File: src/rtl/layer_compositor.sv
// Final video stage: aligns sync/foreground with the background memory latency, merges layers by
// fixed priority (UI > object > background) and applies a frame-synchronous global fade.
module layer_compositor #(
  parameter int unsigned BG_LAT          = 1,
  parameter int unsigned FRAMES_PER_STEP = 2
) (
  input  logic        clk,
  input  logic        rst,
  input  logic        valid,
  input  logic        hsync_in,
  input  logic        vsync_in,
  input  logic [11:0] bg_pixel,
  input  logic [11:0] obj_pixel,
  input  logic        obj_en,
  input  logic [11:0] ui_pixel,
  input  logic        ui_en,
  input  logic [1:0]  fade_req,
  output logic        fade_busy,
  output logic [3:0]  vga_r,
  output logic [3:0]  vga_g,
  output logic [3:0]  vga_b,
  output logic        hsync,
  output logic        vsync
);

  typedef enum logic [1:0] {StShown, StFadeOut, StHidden, StFadeIn} state_e;

  localparam int unsigned Last = BG_LAT - 1;
  localparam logic [3:0] StepLast = 4'(FRAMES_PER_STEP - 1);

  // Stage A delay line
  logic [BG_LAT-1:0] a_valid_q, a_hs_q, a_vs_q, a_obj_en_q, a_ui_en_q;
  logic [11:0]       a_obj_q [BG_LAT];
  logic [11:0]       a_ui_q  [BG_LAT];

  // Stage B
  logic [11:0] mix_d, mix_q;
  logic        b_hs_q, b_vs_q;

  // Fade control
  state_e     state_q;
  logic [4:0] level_q;
  logic [3:0] cnt_q;
  logic       vs_prev_q;
  logic       tick;
  logic       step;

  logic [8:0] prod_r, prod_g, prod_b;

  always_ff @(posedge clk or posedge rst) begin
    if (rst) begin
      a_valid_q  <= '0;
      a_hs_q     <= '1;
      a_vs_q     <= '1;
      a_obj_en_q <= '0;
      a_ui_en_q  <= '0;
      for (int i = 0; i < BG_LAT; i++) begin
        a_obj_q[i] <= '0;
        a_ui_q[i]  <= '0;
      end
    end else begin
      a_valid_q[0]  <= valid;
      a_hs_q[0]     <= hsync_in;
      a_vs_q[0]     <= vsync_in;
      a_obj_en_q[0] <= obj_en;
      a_ui_en_q[0]  <= ui_en;
      a_obj_q[0]    <= obj_pixel;
      a_ui_q[0]     <= ui_pixel;
      for (int i = 1; i < BG_LAT; i++) begin
        a_valid_q[i]  <= a_valid_q[i-1];
        a_hs_q[i]     <= a_hs_q[i-1];
        a_vs_q[i]     <= a_vs_q[i-1];
        a_obj_en_q[i] <= a_obj_en_q[i-1];
        a_ui_en_q[i]  <= a_ui_en_q[i-1];
        a_obj_q[i]    <= a_obj_q[i-1];
        a_ui_q[i]     <= a_ui_q[i-1];
      end
    end
  end

  always_comb begin
    mix_d = bg_pixel;
    if (!a_valid_q[Last]) begin
      mix_d = '0;
    end else if (a_ui_en_q[Last]) begin
      mix_d = a_ui_q[Last];
    end else if (a_obj_en_q[Last]) begin
      mix_d = a_obj_q[Last];
    end
  end

  always_comb begin
    prod_r = {5'd0, mix_q[11:8]} * {4'd0, level_q};
    prod_g = {5'd0, mix_q[7:4]}  * {4'd0, level_q};
    prod_b = {5'd0, mix_q[3:0]}  * {4'd0, level_q};
  end

  always_ff @(posedge clk or posedge rst) begin
    if (rst) begin
      mix_q  <= '0;
      b_hs_q <= 1'b1;
      b_vs_q <= 1'b1;
      vga_r  <= '0;
      vga_g  <= '0;
      vga_b  <= '0;
      hsync  <= 1'b1;
      vsync  <= 1'b1;
    end else begin
      mix_q  <= mix_d;
      b_hs_q <= a_hs_q[Last];
      b_vs_q <= a_vs_q[Last];
      vga_r  <= prod_r[7:4];
      vga_g  <= prod_g[7:4];
      vga_b  <= prod_b[7:4];
      hsync  <= b_hs_q;
      vsync  <= b_vs_q;
    end
  end

  // Frame tick on the falling edge of raw vsync; level only moves here so a frame has one level.
  assign tick = vs_prev_q & ~vsync_in;
  assign step = tick && (cnt_q == StepLast);

  always_ff @(posedge clk or posedge rst) begin
    if (rst) begin
      state_q   <= StShown;
      level_q   <= 5'd16;
      cnt_q     <= '0;
      vs_prev_q <= 1'b1;
      fade_busy <= 1'b0;
    end else begin
      vs_prev_q <= vsync_in;
      unique case (state_q)
        StShown: begin
          if (fade_req == 2'b01) begin
            state_q   <= StFadeOut;
            cnt_q     <= '0;
            fade_busy <= 1'b1;
          end
        end
        StHidden: begin
          if (fade_req == 2'b10) begin
            state_q   <= StFadeIn;
            cnt_q     <= '0;
            fade_busy <= 1'b1;
          end
        end
        StFadeOut: begin
          if (step) begin
            cnt_q   <= '0;
            level_q <= level_q - 5'd1;
            if (level_q == 5'd1) begin
              state_q   <= StHidden;
              fade_busy <= 1'b0;
            end
          end else if (tick) begin
            cnt_q <= cnt_q + 4'd1;
          end
        end
        StFadeIn: begin
          if (step) begin
            cnt_q   <= '0;
            level_q <= level_q + 5'd1;
            if (level_q == 5'd15) begin
              state_q   <= StShown;
              fade_busy <= 1'b0;
            end
          end else if (tick) begin
            cnt_q <= cnt_q + 4'd1;
          end
        end
        default: state_q <= StShown;
      endcase
    end
  end

endmodule

File: config.mk
export PLATFORM = ihp-sg13g2
export DESIGN_NAME = layer_compositor
export DESIGN_NICKNAME = d
export VERILOG_FILES = /design/src/rtl/layer_compositor.sv
export SDC_FILE = /design/constraint.sdc
export NUM_CORES = 1
export LEC_CHECK = 0
export ABC_AREA = 1
export BUFFER_PORTS_ARGS = -buffer_cell sg13g2_buf_4
export CAP_MARGIN = 20
export CORE_ASPECT_RATIO = 0.6
export CORE_UTILIZATION = 25
export DETAILED_ROUTE_END_ITERATION = 10
export GPL_TIMING_DRIVEN = 1
export MAX_ROUTING_LAYER = Metal4
export PLACE_DENSITY = 0.52
export SLEW_MARGIN = 30
export SYNTH_ARGS = -nofsm -noshare
export SYNTH_HDL_FRONTEND = slang
export SYNTH_SLANG_ARGS = --single-unit
File: constraint.sdc
create_clock -name clk -period 1.66 [get_ports clk]
set_input_delay 0.083 -clock clk [delete_from_list [all_inputs] [get_ports clk]]
set_output_delay 0.083 -clock clk [all_outputs]
set_load 0.005 [all_outputs]
# Word-level counts from Yosys, hierarchy flattened
# Cells that the tools add are included.
# op_classes
addsub	3
multipliers	3
n_eq_ne	15
n_mux	25
bitwise	2
n_reduce_logical	7
# op_table
operator	n
2-to-1 mux 12 bit	3
multiplier 4 x 5 -> 8 bit	3
2-to-1 mux 4 bit	4
2-to-1 mux 2 bit	6
inequality test 2 bit, second input constant	6
one-hot mux 4 bit (3 select lines)	1
2-to-1 mux 5 bit	2
one-hot mux 5 bit (2 select lines)	1
one-hot mux 2 bit (4 select lines)	1
equality test 2 bit, second input constant	3
2-to-1 mux 1 bit	6
AND reduction 3 bit	2
AND reduction 6 bit	1
adder 5 x 1 -> 5 bit, second input constant	1
equality test 5 x 1 -> 1 bit, second input constant	1
equality test 5 x 4 -> 1 bit, second input constant	1
subtractor 5 x 1 -> 5 bit, second input constant	1
adder 4 x 1 -> 4 bit, second input constant	1
equality test 2 x 1 -> 1 bit, second input constant	2
equality test 4 x 1 -> 1 bit, second input constant	1
one-hot mux 1 bit (4 select lines)	1
inequality test 3 x 1 -> 1 bit, second input constant	1
logical NOT 2 bit	1
nonzero test 2 bit	1
4 further kinds	4
# word_totals
regBits	69
output_inout_bits	15

# Depth between registers and ports, before layout
# logic_depth
depth_word	5
ltp_mapped	18

# Least setup slack after synthesis
# No wires, ideal clock.
# synth_path
path_type	register to register
startpoint	register level_q[2]
endpoint	register vga_r[3]
setup_time_ps	118
t_arrival_ps	1177
required_ps	1542
slack_ps	365
path_stages_with_launch	14
path_buffers	2
synth_period_minus_slack_ps	1295
cell_sequence	dfrbpq_1 buf_16 buf_16 nand2_2 xnor2_1 xnor2_1 xor2_1 nand2b_2 inv_2 a21oi_2 nand2_2 nand2_2 nand3_1 nand2_2
# synth_between
elab_chain_len	1
# synth_rtl
element	line	source
start, declared	42	logic [4:0] level_q;
start signal, assigned	151	level_q <= level_q - 5'd1;
start signal, assigned	163	level_q <= level_q + 5'd1;
multiplier 4 x 5 -> 8 bit	93	prod_r = {5'd0, mix_q[11:8]} * {4'd0, level_q};
named net prod_r[7]	48	logic [8:0] prod_r, prod_g, prod_b;
end signal, assigned	112	vga_r <= prod_r[7:4];
end, declared	19	output logic [3:0] vga_r,
# The timed path passes the listed nets, and every way through them passes these cells.
# A chain may end at the register's enable or synchronous reset.

# Final worst setup path
# layout_path
startpoint	register level_q[1]
endpoint	register vga_b[1]
# layout_between
elab_chain_len	1
# layout_rtl
element	line	source
multiplier 4 x 5 -> 8 bit	95	prod_b = {5'd0, mix_q[3:0]} * {4'd0, level_q};
named net prod_b[5]	48	
end signal, assigned	114	vga_b <= prod_b[7:4];
end, declared	21	output logic [3:0] vga_b,
# The timed path passes the listed nets, and every way through them passes these cells.

==> flow_summary.toml <==
[outcome]
outcome = "complete, but fails checks"
violations = "fanout limit"

[detailed_routing]
firstDrtPassIters = 4
ant_nets = 0
post_drt_via_cell_ratio = 5.32
metal4_length_um = 204
route.metal3.wl_um = 6570
wl_um = 13400
vias = 3524
drc = 0
metal2Wirelength_um = 6670
drt_iter0_drc = 134
avgRoutedWirePerCell_um = 20.3

[power]
pwr_density_cell_nw_per_um2 = 601
p_leak_nw = 1320
ir_drop_v = 0.00585
p_total_mw = 5.78

[layout]
multi_input_area_um2 = 3540
areaGrowthSynthToFinish_pct = 27.8
antenna_cells = 0
drive_gt1_share_pct = 19.8
nets = 697
fillerInstances = 1950
seq_area_um2 = 3330

[setup_path]
worst_path_max_delay_cell = "dfrbpq_1"
end_kind = "flop"
reg2reg_depth = 13
max_stage_delay_ps = 270
cpMostUsedCell = "nand2_2"
crit_family = "simple AND/OR/NAND/NOR gates"
cp-start-kind = "flop"
crit_buf_inv = 3
path_depth = 13
setup.worst_path.class = "flop to flop"
critical_path.max_fanout = 8
arrival_ps = 1670
crit_chain = "buf_1, nand2_2, inv_1, nand2_2, nand3_1, nand2_2, nand2_2, nand2_1, nand2_1, nand3_1, o21ai_1, buf_1, xor2_1"
required_ps = 1830

[floorplan]
rows = 35
core_area_um2 = 29600
die_h_um = 169
die-area_um2 = 43900
taps = 0
initial_core_util_pct = 25.4
die_x_um = 259
num_io_pins = 60

[clocking]
clock_latency_ps = 300
root_buffer = "buf_8"
clk_pin_slew_ps = 30
htreeDepth = 4
clk_path_buf_depth = 2
cts_buffers = 17
cts_tree = "built"
clkSinkCount = 68

[global_routing]
grt_first_pass_wirelength_um = 22200
grt_use_total_pct = 5.98
overflow = 0
grt_pass1_vias = 3739
grt_max_degree = 17
grt_antenna_before_repair = 0

[synth]
synth_seq_cells = 68
synthMostInstantiatedCell = "nand2_1"
synth_commonest_cells = "101 x nand2_1, 68 x dfrbpq_1, 64 x inv_1, 44 x nand3_1, 36 x nand2_2"
yosysTopAreaCellShare_pct = 44.3
ys_warn_count = 1
yosysSeqAreaShare_pct = 44.3
syn-cell-area_um2 = 7520
synth_nets = 577
synth.distinct_cells = 29
avgSynthCellArea_um2 = 14.1
yosysTopAreaCell = "dfrbpq_1"
synthTopCellsByArea = "dfrbpq_1 44%, nand2_1 9.7%, nand3_1 5.3%"
postSynthCellCount = 532
synth_flop_cell = "dfrbpq_1"

[place]
place.gp.congestion = 0.671
numPortBuffers = 59
hpwl_um = 10800

[timing]
drv_fanout = 1
setup_viol = 0
hold_viol = 0
max_freq_mhz = 664
period_share_pct = 90.7
maxSlewViolCount = 0
period_needed_ps = 1500
worstMarginPinSlew_ps = 229
rsz0062_at_grt = "no"
fin_skew_ps = 11.8
slew-limit-headroom_pct = 90.8
fin_setup_tns_ps = 0
hold_slack_ps = 90.9

[worst_hold_path]
min_path_cells = 4
hold_class = "primary input to flop"

[run]
drv_cap = 0
-- area by class of cell --
| type | count | area share (%) |
|---|---|---|
| multi-input combinational | 382 | 36.8 |
| sequential | 68 | 34.6 |
| timing repair buffer | 116 | 16.2 |
| clock buffer | 17 | 7.79 |
| inverter | 67 | 3.89 |
| clock inverter | 12 | 0.679 |
-- metal layers --
| layer | track usage [%] | share of wire (%) | vias to the layer above |
|---|---|---|---|
| Metal5 | - | 0 | - |
| Metal1 | - | - | 1973 |
| Metal2 | 9.50 | 50 | 1497 |
| Metal4 | 0 | 1.5 | 0 |
| Metal3 | 7.93 | 49 | 54 |
-- power by group --
part           switching (mW)  internal (mW)  total [mW]
sequential             0.0989           2.48        2.58
combinational           0.616          0.536        1.15
clock                   0.593           1.46        2.06
-- kinds of logic after synthesis --
group                     synth area share, %
and+or+nand+nor                          33.3
buffers and inverters                    8.73
DFF                                      44.3
AOI/OAI and AO/OA                        7.19
xor gates and xnor gates                 6.56
-- state kept, by name, summed over array words and instances, names as in the netlist, 4 cells and up --
| signal | cells |
|---|---|
| cnt_q | 4 |
| vga_g | 4 |
| mix_q | 12 |
| a_ui_q | 12 |
| a_obj_q | 12 |
| vga_b | 4 |
| vga_r | 4 |
| level_q | 5 |
-- per-stage QoR --
stage | worst slack, ps | utilization, % | cells | instance area, µm²
6_report | 155 | 32.5 | 662 | 9620
5_1_grt | 6.46 | 32.5 | 662 | 9620
4_1_cts | 155 | 32.5 | 661 | 9610
3_5_place_dp | 162 | 28.1 | 603 | 8320
3_3_place_gp | 219 | 28.1 | 603 | 8320
2_1_floorplan | 181 | - | 532 | 7520
-- worst min-delay path, delay by kind of cell --
family	cells	cell delay, ps
simple gates	2	130
buf+inv	1	60
compound gates	1	80
-- layout by cell type (no fill, tap or decap) --
master         Yosys  layout
nand2b_2           1       1
inv_1             64      76
buf_8              1       2
nor2_2             4       4
xor2_1             8       8
buf_16             4      16
dfrbpq_1          68      68
a21oi_2            5       5
dlygate4sd3_1      0      29
nand4_1            2       2
o21ai_1           26      26
buf_1              7      23
nand2b_1          14      14
inv_2              2       2
nor2_1            32      32
buf_4              0      60
or2_1              2       2
nand2_2           36      36
a21o_1             1       1
a22oi_1            1       1
nor3_1            19      19
inv_4              1       1
xnor2_1           26      26
nand2_1          101     101
nor2b_1           27      27
or2_2              1       1
a21oi_1           23      23
buf_2              3       3
nand3_1           44      44
nand3b_1           3       3
and2_1             6       6
-- worst paths after layout --
path | slack (ps) | start | to
worst min-delay path | 90 | bg_pixel[0] | mix_q[0]
min in group asynchronous | 220 | rst | a_ui_q[1]
worst max register to register | 160 | level_q[1] | vga_b[1]
worst min register to register | 190 | b_vs_q | vsync
worst max-delay path | 160 | level_q[1] | vga_b[1]
max in group asynchronous | 1070 | rst | mix_q[5]
-- timing repair --
| action | CTS | global route |
|---|---|---|
| setup endpoints to repair | 0 | 2 |
| hold endpoints to repair | 29 | 0 |
| resized for setup | 0 | 1 |
| setup buffers | 0 | 1 |
| hold buffers | 29 | 0 |
Power figures use the tool's default switching activity.
